`src/rtl/apb_pkg.sv`:
```
// Shared APB definitions: requester FSM encoding and response flag layout,
// the latter also used by the UART slave side.
package apb_pkg;

    typedef enum logic [1:0] {
        StIdle   = 2'd0,
        StSetup  = 2'd1,
        StAccess = 2'd2,
        StResp   = 2'd3
    } apb_state_e;

    localparam int unsigned RSP_ERR_BIT     = 0;
    localparam int unsigned RSP_TIMEOUT_BIT = 1;
    localparam int unsigned RSP_FLAGS_W     = 2;

endpackage

```
`src/rtl/apb_master_if.sv`:
```
// Command/response streams plus the APB bus of the single-outstanding requester.
interface apb_master_if #(
    parameter int unsigned ADDR_WIDTH = 4,
    parameter int unsigned DATA_WIDTH = 8
);
    logic                  cmd_valid;
    logic                  cmd_ready;
    logic                  cmd_write;
    logic [ADDR_WIDTH-1:0] cmd_addr;
    logic [DATA_WIDTH-1:0] cmd_wdata;

    logic                  rsp_valid;
    logic                  rsp_ready;
    logic [DATA_WIDTH-1:0] rsp_rdata;
    logic                  rsp_err;
    logic                  rsp_timeout;

    logic [ADDR_WIDTH-1:0] PADDR;
    logic                  PSELx;
    logic                  PENABLE;
    logic                  PWRITE;
    logic [DATA_WIDTH-1:0] PWDATA;
    logic                  PREADY;
    logic [DATA_WIDTH-1:0] PRDATA;
    logic                  PSLVERR;

    modport master (
        input  cmd_valid, cmd_write, cmd_addr, cmd_wdata, rsp_ready,
        input  PREADY, PRDATA, PSLVERR,
        output cmd_ready, rsp_valid, rsp_rdata, rsp_err, rsp_timeout,
        output PADDR, PSELx, PENABLE, PWRITE, PWDATA
    );

    modport slave (
        output cmd_valid, cmd_write, cmd_addr, cmd_wdata, rsp_ready,
        output PREADY, PRDATA, PSLVERR,
        input  cmd_ready, rsp_valid, rsp_rdata, rsp_err, rsp_timeout,
        input  PADDR, PSELx, PENABLE, PWRITE, PWDATA
    );

endinterface

```
`src/rtl/apb_master.sv`:
```
// Single-outstanding APB requester: one valid/ready command becomes one
// SETUP/ACCESS transfer, answered on a valid/ready response stream.
module apb_master
    import apb_pkg::*;
#(
    parameter int unsigned ADDR_WIDTH = 4,
    parameter int unsigned DATA_WIDTH = 8,
    parameter int unsigned TIMEOUT    = 16
) (
    input  logic         PCLK,
    input  logic         PRESETn,
    apb_master_if.master bus
);

    localparam int unsigned CNT_W = (TIMEOUT > 0) ? $clog2(TIMEOUT + 1) : 1;
    localparam logic [CNT_W-1:0] CNT_LAST = (TIMEOUT > 0) ? CNT_W'(TIMEOUT - 1) : '0;

    apb_state_e             state_q, state_d;
    logic                   cmd_ready_q, cmd_ready_d;
    logic                   rsp_valid_q, rsp_valid_d;
    logic [DATA_WIDTH-1:0]  rsp_rdata_q, rsp_rdata_d;
    logic [RSP_FLAGS_W-1:0] rsp_flags_q, rsp_flags_d;
    logic [ADDR_WIDTH-1:0]  paddr_q, paddr_d;
    logic                   psel_q, psel_d;
    logic                   penable_q, penable_d;
    logic                   pwrite_q, pwrite_d;
    logic [DATA_WIDTH-1:0]  pwdata_q, pwdata_d;
    logic [CNT_W-1:0]       cnt_q, cnt_d;

    always_comb begin
        state_d     = state_q;
        rsp_valid_d = rsp_valid_q;
        rsp_rdata_d = rsp_rdata_q;
        rsp_flags_d = rsp_flags_q;
        paddr_d     = paddr_q;
        psel_d      = psel_q;
        penable_d   = penable_q;
        pwrite_d    = pwrite_q;
        pwdata_d    = pwdata_q;
        cnt_d       = cnt_q;

        unique case (state_q)
            StIdle: begin
                if (cmd_ready_q && bus.cmd_valid) begin
                    paddr_d   = bus.cmd_addr;
                    pwrite_d  = bus.cmd_write;
                    pwdata_d  = bus.cmd_wdata;
                    psel_d    = 1'b1;
                    penable_d = 1'b0;
                    state_d   = StSetup;
                end
            end
            StSetup: begin
                penable_d = 1'b1;
                cnt_d     = '0;
                state_d   = StAccess;
            end
            StAccess: begin
                if (bus.PREADY) begin
                    rsp_rdata_d                  = (!pwrite_q && !bus.PSLVERR) ? bus.PRDATA : '0;
                    rsp_flags_d[RSP_ERR_BIT]     = bus.PSLVERR;
                    rsp_flags_d[RSP_TIMEOUT_BIT] = 1'b0;
                    psel_d                       = 1'b0;
                    penable_d                    = 1'b0;
                    rsp_valid_d                  = 1'b1;
                    state_d                      = StResp;
                end else if (TIMEOUT != 0 && cnt_q == CNT_LAST) begin
                    rsp_rdata_d                  = '0;
                    rsp_flags_d[RSP_ERR_BIT]     = 1'b1;
                    rsp_flags_d[RSP_TIMEOUT_BIT] = 1'b1;
                    psel_d                       = 1'b0;
                    penable_d                    = 1'b0;
                    rsp_valid_d                  = 1'b1;
                    state_d                      = StResp;
                end else if (cnt_q != '1) begin
                    // saturate rather than wrap when the timeout is disabled
                    cnt_d = cnt_q + CNT_W'(1);
                end
            end
            StResp: begin
                if (bus.rsp_ready) begin
                    rsp_valid_d = 1'b0;
                    state_d     = StIdle;
                end
            end
            default: state_d = StIdle;
        endcase

        // registered ready: high exactly while the FSM sits in IDLE
        cmd_ready_d = (state_d == StIdle);
    end

    always_ff @(posedge PCLK) begin
        if (!PRESETn) begin
            state_q     <= StIdle;
            cmd_ready_q <= 1'b0;
            rsp_valid_q <= 1'b0;
            rsp_rdata_q <= '0;
            rsp_flags_q <= '0;
            paddr_q     <= '0;
            psel_q      <= 1'b0;
            penable_q   <= 1'b0;
            pwrite_q    <= 1'b0;
            pwdata_q    <= '0;
            cnt_q       <= '0;
        end else begin
            state_q     <= state_d;
            cmd_ready_q <= cmd_ready_d;
            rsp_valid_q <= rsp_valid_d;
            rsp_rdata_q <= rsp_rdata_d;
            rsp_flags_q <= rsp_flags_d;
            paddr_q     <= paddr_d;
            psel_q      <= psel_d;
            penable_q   <= penable_d;
            pwrite_q    <= pwrite_d;
            pwdata_q    <= pwdata_d;
            cnt_q       <= cnt_d;
        end
    end

    assign bus.cmd_ready   = cmd_ready_q;
    assign bus.rsp_valid   = rsp_valid_q;
    assign bus.rsp_rdata   = rsp_rdata_q;
    assign bus.rsp_err     = rsp_flags_q[RSP_ERR_BIT];
    assign bus.rsp_timeout = rsp_flags_q[RSP_TIMEOUT_BIT];
    assign bus.PADDR       = paddr_q;
    assign bus.PSELx       = psel_q;
    assign bus.PENABLE     = penable_q;
    assign bus.PWRITE      = pwrite_q;
    assign bus.PWDATA      = pwdata_q;

endmodule

```
`src/flat_wrapper.sv`:
```
// flat-port wrapper written by rule: the top's interface ports become plain ports
module apb_master_flat import apb_pkg::*;
#(
    parameter int unsigned ADDR_WIDTH = 4,
    parameter int unsigned DATA_WIDTH = 8,
    parameter int unsigned TIMEOUT    = 16
)
  (PCLK, PRESETn, bus_cmd_valid, bus_cmd_write, bus_cmd_addr, bus_cmd_wdata, bus_rsp_ready, bus_PREADY, bus_PRDATA, bus_PSLVERR, bus_cmd_ready, bus_rsp_valid, bus_rsp_rdata, bus_rsp_err, bus_rsp_timeout, bus_PADDR, bus_PSELx, bus_PENABLE, bus_PWRITE, bus_PWDATA);
  apb_master_if #(.ADDR_WIDTH(ADDR_WIDTH), .DATA_WIDTH(DATA_WIDTH)) bus_i ();
  input  logic PCLK;
  input  logic PRESETn;
  input wire logic [$bits(bus_i.cmd_valid)-1:0] bus_cmd_valid;
  input wire logic [$bits(bus_i.cmd_write)-1:0] bus_cmd_write;
  input wire logic [$bits(bus_i.cmd_addr)-1:0] bus_cmd_addr;
  input wire logic [$bits(bus_i.cmd_wdata)-1:0] bus_cmd_wdata;
  input wire logic [$bits(bus_i.rsp_ready)-1:0] bus_rsp_ready;
  input wire logic [$bits(bus_i.PREADY)-1:0] bus_PREADY;
  input wire logic [$bits(bus_i.PRDATA)-1:0] bus_PRDATA;
  input wire logic [$bits(bus_i.PSLVERR)-1:0] bus_PSLVERR;
  output wire logic [$bits(bus_i.cmd_ready)-1:0] bus_cmd_ready;
  output wire logic [$bits(bus_i.rsp_valid)-1:0] bus_rsp_valid;
  output wire logic [$bits(bus_i.rsp_rdata)-1:0] bus_rsp_rdata;
  output wire logic [$bits(bus_i.rsp_err)-1:0] bus_rsp_err;
  output wire logic [$bits(bus_i.rsp_timeout)-1:0] bus_rsp_timeout;
  output wire logic [$bits(bus_i.PADDR)-1:0] bus_PADDR;
  output wire logic [$bits(bus_i.PSELx)-1:0] bus_PSELx;
  output wire logic [$bits(bus_i.PENABLE)-1:0] bus_PENABLE;
  output wire logic [$bits(bus_i.PWRITE)-1:0] bus_PWRITE;
  output wire logic [$bits(bus_i.PWDATA)-1:0] bus_PWDATA;
  assign bus_i.cmd_valid = bus_cmd_valid;
  assign bus_i.cmd_write = bus_cmd_write;
  assign bus_i.cmd_addr = bus_cmd_addr;
  assign bus_i.cmd_wdata = bus_cmd_wdata;
  assign bus_i.rsp_ready = bus_rsp_ready;
  assign bus_i.PREADY = bus_PREADY;
  assign bus_i.PRDATA = bus_PRDATA;
  assign bus_i.PSLVERR = bus_PSLVERR;
  assign bus_cmd_ready = bus_i.cmd_ready;
  assign bus_rsp_valid = bus_i.rsp_valid;
  assign bus_rsp_rdata = bus_i.rsp_rdata;
  assign bus_rsp_err = bus_i.rsp_err;
  assign bus_rsp_timeout = bus_i.rsp_timeout;
  assign bus_PADDR = bus_i.PADDR;
  assign bus_PSELx = bus_i.PSELx;
  assign bus_PENABLE = bus_i.PENABLE;
  assign bus_PWRITE = bus_i.PWRITE;
  assign bus_PWDATA = bus_i.PWDATA;
  apb_master #(.ADDR_WIDTH(ADDR_WIDTH), .DATA_WIDTH(DATA_WIDTH), .TIMEOUT(TIMEOUT)) u_core (.PCLK(PCLK), .PRESETn(PRESETn), .bus(bus_i));
endmodule
```
`config.mk`:
```
export PLATFORM = ihp-sg13g2
export DESIGN_NAME = apb_master_flat
export DESIGN_NICKNAME = d
export VERILOG_FILES = /design/src/rtl/apb_pkg.sv /design/src/rtl/apb_master_if.sv /design/src/rtl/apb_master.sv /design/src/flat_wrapper.sv
export SDC_FILE = /design/constraint.sdc
export NUM_CORES = 1
export LEC_CHECK = 0
export ABC_CLOCK_PERIOD_IN_PS = 1200
export BUFFER_PORTS_ARGS = -buffer_cell sg13g2_buf_2
export CORE_MARGIN = 18
export CORE_UTILIZATION = 30
export DETAILED_ROUTE_END_ITERATION = 6
export PLACE_DENSITY_LB_ADDON = 0.1
export SETUP_SLACK_MARGIN = 0.05
export SYNTH_ARGS = -nofsm -noshare
export SYNTH_HDL_FRONTEND = slang
export SYNTH_SLANG_ARGS = --single-unit
```
`constraint.sdc`:
```
create_clock -name PCLK -period 1.2 [get_ports PCLK]
set_clock_uncertainty 0.15 [all_clocks]
set_input_delay 0.06 -clock PCLK [delete_from_list [all_inputs] [get_ports PCLK]]
set_output_delay 0.06 -clock PCLK [all_outputs]
set_load 0.02 [all_outputs]
```
Word-level counts from Yosys, hierarchy flattened
Cells that the tools add are included.

storage, ports and cells
  bits in writable memories = 0
  bits in latches = 0
  output and inout bits = 27
  memories = 0
  bits in read-only memories = 0
  register bits after elaboration = 34

cells by class
  multipliers = 0
  multiplexer cells = 24
  div/mod/pow operators = 0
  add/sub/neg operators = 1
  reductions and logical operators = 17
  bitwise gates (word level) = 0
  shift operators = 0
  eq/ne operators = 11
  order comparisons = 0

operators by type and width
  cell                   number
  $mux W8                3
  $mux W5                3
  $mux W2                6
  $pmux W5 S2            1
  $reduce_and A3 Y1      3
  $pmux W2 S4            1
  $reduce_bool A2 Y1     4
  $mux W1                7
  $ne A2 B2 Y1 const B   3
  $add A5 B1 Y5 const B  1
  $eq A5 B4 Y1 const B   1
  $ne A5 B5 Y1 const B   1
  $eq A2 B2 Y1 const B   2
  $logic_not A2 Y1       2
  $ne A2 B1 Y1 const B   2
  $pmux W1 S2            2
  $reduce_and A2 Y1      2
  $reduce_and A4 Y1      1
  $ne A3 B2 Y1 const B   1
  $pmux W1 S3            1
  $reduce_bool A3 Y1     1
  $eq A2 B1 Y1 const B   1
  $logic_and A1 B1 Y1    2
  $logic_not A1 Y1       2

Logic depth before layout (Yosys ltp)
Gate-level depths: netlist (run 1).

  depth after elaboration = 5
  mapped depth = 7

Worst setup path before layout (run 1)
OpenSTA, ideal clock, no wires.

  kind = register to register
  start = reg u_core.cmd_ready_q (netlist: u_core.bus.cmd_ready)
  end = reg u_core.pwrite_q (netlist: u_core.bus.PWRITE)
  path slack = 136 ps
  period minus slack after synthesis = 1064 ps
  required time = 933 ps
  arrival = 797 ps
  stages on the path, launching flop included = 7
  cells stage by stage = dfrbpq_1 -> nand2_1 -> nand2b_2 -> buf_8 -> buf_16 -> mux2_1 -> and2_1

on the way
  cells in the longest elaborated chain, start to end = 2

RTL lines
  item                         RTL line           text
  start: declaration           apb_master.sv:19   logic cmd_ready_q, cmd_ready_d;
  start signal: assignment     apb_master.sv:108  cmd_ready_q <= cmd_ready_d;
  $logic_and A1 B1 Y1          apb_master.sv:44   if (cmd_ready_q && bus.cmd_valid) begin
  $reduce_and A2 Y1 (no line)  --
  end signal: assignment       apb_master.sv:115  pwrite_q <= pwrite_d;
  end: declaration             apb_master.sv:26   logic pwrite_q, pwrite_d;

Every way passes these cells.
A chain may end at the register's enable or synchronous reset.

Worst setup path after layout (run 1)
  start = in bus_cmd_valid
  end = reg u_core.paddr_q[1] (netlist: u_core.bus.PADDR[1])

on the way
  cells in the longest elaborated chain, start to end = 2

RTL lines
  item                         RTL line            text
  start: declaration           flat_wrapper.sv:12  input wire logic [$bits(bus_i.cmd_valid)-1:0] bus_cmd_valid;
  $logic_and A1 B1 Y1          apb_master.sv:44
  $reduce_and A2 Y1 (no line)  --
  end signal: assignment       apb_master.sv:112   paddr_q <= paddr_d;
  end: declaration             apb_master.sv:23    logic [ADDR_WIDTH-1:0] paddr_q, paddr_d;

Every way passes these cells.

==> results.tsv, run 1 <==
metric	value	unit
fmax	905	MHz
Worst Hold Class	in2reg	
commonest cells after routing, fill and taps aside	buf_2, tiehi, dfrbpq_1	
vias in the first global route	1398	
MaxCap Viol Count	0	
PwrDens	596	nW/um^2
pins over their fanout limit	0	
Critical Path Start Type	primary input	
clock-pin slew on the worst setup and hold paths	0.04	ns
vias per cell	4.64	
I/O pin count	54	
Worst path slowest cell	dlygate4sd3_1	
CP Max Fanout	7	
element type at the critical path end	flop	
clock root buffer	buf_4	
unrepaired setup endpoints after global routing	true	
Layout area overhead	43.7	%
DRC viols	0	
Initial Util	31.3	%
pin count of the biggest net entering global routing	9	
Slew headroom	94.4	%
Tap Cells	0	
slowest stage delay, CP	0.35	ns
Yosys reg bits	34	
core footprint	9250	sq um
nets	302	
ys flop type	dfrbpq_1	
clock latency on the worst-skew pair	0.22	ns
RD Place Congestion	0.493	
initial DRC count	41	
layout cell share with drive strength beyond 1	28.3	%
final non-filler cell area	4160	sq um
Pre-antenna DRT Iters	4	
sequential area share after synthesis	57.5	%
Num CTS Buffers	9	
final setup margin	0.0954	ns
slew at the pin with the worst max-slew slack	0.140	ns
Sum Neg Setup Slack	0	ns
grt ovf	0	
H-tree depth	3	
status	finished, violations left	
dpl cell area	3530	sq um
post-synthesis cell count	148	
Period minus WS final	1.10	ns
critical path class	in2reg	
initial antenna violation count	0	
commonest non-fill, non-tap cell in the layout	buf_2	
Cell Chain, Critical Path	dlygate4sd3_1 -> buf_2 -> nand2_1 -> nand2b_2 -> buf_2 -> mux2_1 -> and2_1	
total global-route track usage	4.70	%
Max Slew Vio Count	0	
Mapped Area	2900	sq um
antenna cell count	0	
most frequent CP cell	buf_2	
Distinct cells, synth	26	
CTS max path bufs	2	
Setup WS pre-CTS	0.0689	ns
fin util	45.0	%
port bufs	53	
DRT Wirelength	5850	microns
Ys Warns	1	
Min Hold Slack	-0.0234	ns
CTS tree	built	
Final Hold Vio Count	3	
Post-DRT Antenna Nets	0	
Peak VDD IR	0.00336	V
CTS Sinks	34	
CP Data Required Time	1.16	ns
Die X-Extent	134	microns
crit path DAT	1.06	ns
die area	18000	sq um
drt wl/cell	21.0	microns
Vias	1294	
Post-DP HPWL	4260	microns
die span in y	134	microns
failing checks	hold timing	
Rows	25	
period utilization	92.0	%
Leakage Power	337	nW
Final Setup Violations	0	
Syn Area/Cell	19.6	sq um
first-pass GRT wire length	8920	microns
[state kept, by name (all words and copies together) (netlist names)]
| signal | cells |
|---|---|
| u_core.bus.rsp_rdata | 8 |
| u_core.bus.PSELx | 1 |
| u_core.state_q | 2 |
| u_core.cnt_q | 5 |
| u_core.rsp_flags_q | 2 |
| u_core.bus.PENABLE | 1 |
| u_core.bus.PWDATA | 8 |
| u_core.bus.PWRITE | 1 |
| u_core.bus.cmd_ready | 1 |
| u_core.bus.PADDR | 4 |
| u_core.bus.rsp_valid | 1 |
[worst max-delay path: cells and delay by family]
family	cells	cell delay, ns
buffers and inverters	3	0.56
multiplexers	1	0.15
AND/OR/NAND/NOR	3	0.29
[path summary, 6_finish.rpt]
path	startpoint	endpoint	slack [ns]	cells past startpoint
setup / recovery	bus_cmd_valid	u_core.bus.PADDR[1]	0.1	7
hold / removal	PRESETn	u_core.rsp_flags_q[1]	-0.02	5
setup reg to reg	u_core.state_q[1]	u_core.state_q[1]	0.12	4
hold reg to reg	u_core.cnt_q[4]	u_core.cnt_q[4]	0.15	1
[metrics by stage]
| step | instances | total power (W) |
|---|---|---|
| after floorplan | 181 | 0.00181 |
| after global placement | 236 | 0.00187 |
| after detailed placement | 236 | 0.00187 |
| after CTS | 276 | 0.00250 |
| after global routing | 279 | 0.00258 |
| final | 279 | 0.00248 |
[cells in the mapped netlist (2+ instances only)]
cell type	instances	area share, %
dfrbpq_1	34	58
and2_1	17	5.3
nand2_1	17	4.3
inv_1	13	2.4
o21ai_1	12	3.8
a21oi_1	8	2.5
mux2_1	8	5.0
mux2_2	5	3.4
nor2_1	5	1.3
and3_1	4	1.8
nand2b_1	3	0.94
a221oi_1	2	1.0
buf_16	2	3.1
buf_8	2	1.6
nand2b_2	2	1.0
nand4_1	2	0.75
nor2b_1	2	0.63
nor3_1	2	0.63
[final cells by class]
type	count	area (sq um)
Clock buffer	9	131
Clock inverter	6	32.7
Fill cell	586	5090
Inverter	14	78.0
Multi-Input combinational cell	94	1010
Sequential cell	34	1670
Tie cell	34	247
Timing Repair Buffer	88	998
[what timing repair did]
item | in CTS | in global routing
setup endpoints to repair | 0 | 17
hold buffers | 25 | 2
endpoints found under the hold margin | 32 | 5
setup buffers | 0 | 1
gates resized for setup | 0 | 5
[where the power goes]
part / switching (W) / total [W] / internal [W]
sequential: 0.0000213 / 0.00162 / 0.00160
combinational: 0.000122 / 0.000286 / 0.000164
clock: 0.000284 / 0.000574 / 0.000290
total: 0.000428 / 0.00248 / 0.00205
[cell families after synthesis]
kind of cell / count (synthesis) / synth area share [%]
AO/OA/AOI/OAI: 23 / 7.64
flip-flops: 34 / 57.5
AND/OR/NAND/NOR: 58 / 18.4
buffers and inverters: 19 / 7.71
multiplexers: 13 / 8.46
other: 1 / 0.251
[layer usage]
layer,GRT usage (%),wire length [microns],vias to the layer above
Metal1,-,-,740
Metal2,11.3,3050,545
Metal3,7.87,2750,9
Metal4,0,46,0
Metal5,0,0,-
Note: power is estimated with default switching activity, not from simulation.
==> inputs of run 2 (changes only) <==
--- a/config.mk
+++ b/config.mk
@@ -5,6 +5,7 @@
 export SDC_FILE = /design/constraint.sdc
 export NUM_CORES = 1
 export LEC_CHECK = 0
+export ABC_AREA = 1
 export ABC_CLOCK_PERIOD_IN_PS = 1200
 export BUFFER_PORTS_ARGS = -buffer_cell sg13g2_buf_2
 export CORE_MARGIN = 18
==> results.tsv, run 2 <==
metric	value	unit	change
commonest non-fill, non-tap cell in the layout	buf_2		unchanged
Sum Neg Setup Slack	0	ns	unchanged
RD Place Congestion	0.490		was 0.493
Metal2 GRT Util	12.6	%	was 11.3%
Rows	25		unchanged
Peak VDD IR	0.00333	V	was 0.00336 V
Hold Path End	u_core.cnt_q[0]		was u_core.rsp_flags_q[1]
die area	17300	sq um	was 18000 sq um
Post-DP HPWL	4450	microns	was 4260 microns
DRT Wirelength	5820	microns	was 5850 microns
largest area contributor in the netlist	dfrbpq_1		unchanged
CTS Sinks	34		unchanged
H-tree depth	3		unchanged
vias in the first global route	1478		was 1398
Yosys reg bits	34		unchanged
Vias	1372		was 1294
period utilization	87.6	%	was 92.0%
Pre-antenna DRT Iters	4		unchanged
total global-route track usage	4.92	%	was 4.70%
port bufs	53		unchanged
Syn Area/Cell	16.6	sq um	was 19.6 sq um
element type at the critical path end	flop		unchanged
top-area cell type share of the netlist area	60.7	%	was 57.5%
Critical Path Start Type	flop		was primary input
CTS tree	built		unchanged
die span in y	132	microns	was 134 microns
Metal3 Use GR	7.70	%	was 7.87%
sequential area share after synthesis	60.7	%	was 57.5%
CTS max path bufs	2		unchanged
nets	322		was 302
pin count of the biggest net entering global routing	9		unchanged
Worst R2R Setup Slack	0.15	ns	was 0.12 ns
Num CTS Buffers	9		unchanged
multi-input combinational cell area	913	sq um	was 1010 sq um
antenna cell count	0		unchanged
GR Metal4 Demand/Resource	0	%	unchanged
unrepaired setup endpoints after global routing	false		was true
Slew headroom	92.0	%	was 94.4%
Area contributors post-synth	dfrbpq_1, a21oi_1, nand3_1		was dfrbpq_1, and2_1, mux2_1
commonest cells in the netlist	dfrbpq_1, a21oi_1, nand3_1		was dfrbpq_1, and2_1, nand2_1
FF+latch area	1670	sq um	about the same
MaxCap Viol Count	0		unchanged
reg2reg end	u_core.bus.rsp_rdata[7]		was u_core.state_q[1]
worst r2r path cells	6		was 4
initial DRC count	61		was 41
first-pass GRT wire length	9100	microns	was 8920 microns
Worst Hold Class	in2reg		unchanged
fin util	45.9	%	was 45.0%
busiest grt layer	Metal2		unchanged
vias per cell	4.59		was 4.64
Post-DRT Antenna Nets	0		unchanged
initial antenna violation count	0		unchanged
pins over their fanout limit	0		unchanged
crit path DAT	1.00	ns	was 1.06 ns
drt wl/cell	19.5	microns	was 21.0 microns
DRC viols	0		unchanged
Hold Crit Start	bus_PREADY		was PRESETn
most common cell in the synthesized netlist	dfrbpq_1		unchanged
PwrDens	617	nW/um^2	was 596 nW/um^2
I/O pin count	54		unchanged
commonest cells after routing, fill and taps aside	buf_2, dfrbpq_1, tiehi		was buf_2, tiehi, dfrbpq_1
Ys Warns	1		unchanged
CP Data Required Time	1.15	ns	was 1.16 ns
Post-Place Cells	260		was 236
Distinct cells, synth	19		was 26
layout cell share with drive strength beyond 1	26.1	%	was 28.3%
CP Max Fanout	8		was 7
Initial Util	30.6	%	was 31.3%
Mapped Area	2750	sq um	was 2900 sq um
hold path cells	6		was 5
Die X-Extent	132	microns	was 134 microns
fmax	951	MHz	was 905 MHz
core footprint	8980	sq um	was 9250 sq um
Final Non-Filler Cells	299		was 279
Final Setup Violations	0		unchanged
Layout area overhead	50.3	%	was 43.7%
Min Hold Slack	0.0272	ns	was -0.0234 ns
clock latency on the worst-skew pair	0.22	ns	about the same
clock root buffer	buf_4		unchanged
clock-pin slew on the worst setup and hold paths	0.04	ns	about the same
Setup WS pre-CTS	0.110	ns	was 0.0689 ns
post-synthesis cell count	165		was 148
final setup margin	0.148	ns	was 0.0954 ns
FILL cells	572		was 586
ys flop type	dfrbpq_1		unchanged
Tap Cells	0		unchanged
critical path class	reg2reg		was in2reg
Max Slew Vio Count	0		unchanged
slew at the pin with the worst max-slew slack	0.201	ns	was 0.140 ns
grt ovf	0		unchanged
Period minus WS final	1.05	ns	was 1.10 ns
Leakage Power	320	nW	was 337 nW
status	finished, final reports clean		was finished, violations left
Final Hold Vio Count	0		was 3
start of the worst register-to-register path	u_core.state_q[0]		was u_core.state_q[1]
run 2: final cells by class:
type / instances / area share [%]
Inverter: 20 / 2.68
Tie cell: 34 / 5.98
Clock inverter: 6 / 0.792
Clock buffer: 9 / 3.17
Timing Repair Buffer: 94 / 24.9
Multi-Input combinational cell: 102 / 22.1
Sequential cell: 34 / 40.4
run 2: repair_timing:
action	4_1_cts	5_1_grt
setup buffers	0	0
setup endpoints to repair	0	23
hold buffers	24	0
gates resized for setup	0	10
hold endpoints to repair	27	0
run 2: critical path: stages (launching register included):
cell,delay (ns)
dfrbpq_1,0.22
inv_2,0.06
nand3_1,0.07
buf_2,0.14
buf_2,0.12
nand3_1,0.09
a21oi_1,0.08
run 2: metal layers:
metal	vias up	wire length, microns
Metal1	807	-
Metal2	565	3410
Metal3	0	2420
Metal4	0	0
Metal5	-	0
run 2: worst max-delay path by stage:
stage                    startpoint                      end  slack [ns]
6_report          u_core.state_q[0]  u_core.bus.rsp_rdata[7]        0.15
5_1_grt             u_core.cnt_q[0]  u_core.bus.rsp_rdata[7]        0.05
4_1_cts           u_core.state_q[0]  u_core.bus.rsp_rdata[7]        0.07
3_5_place_dp      u_core.state_q[0]  u_core.bus.rsp_rdata[7]        0.11
3_3_place_gp   u_core.bus.cmd_ready     u_core.bus.PWDATA[0]        0.09
2_1_floorplan  u_core.bus.cmd_ready        u_core.bus.PWRITE        0.17
run 2: cells by family after synthesis:
logic type / share of synthesized area, %
AOI/OAI and AO/OA: 14.2
buffers and inverters: 6.48
DFF: 60.7
other: 0.264
and+or+nand+nor: 18.4
run 2: stage by stage:
stage | total power (W) | cell area (sq um)
2_1_floorplan | 0.00182 | 2980
3_5_place_dp | 0.00194 | 3540
6_report | 0.00254 | 4130
4_1_cts | 0.00256 | 4100
5_1_grt | 0.00266 | 4130
3_3_place_gp | 0.00194 | 3540
run 2: power breakdown:
part           switching (W)  internal [W]  total (W)
clock network       0.000278      0.000289   0.000567
logic               0.000168      0.000153   0.000321
registers          0.0000263       0.00163    0.00166
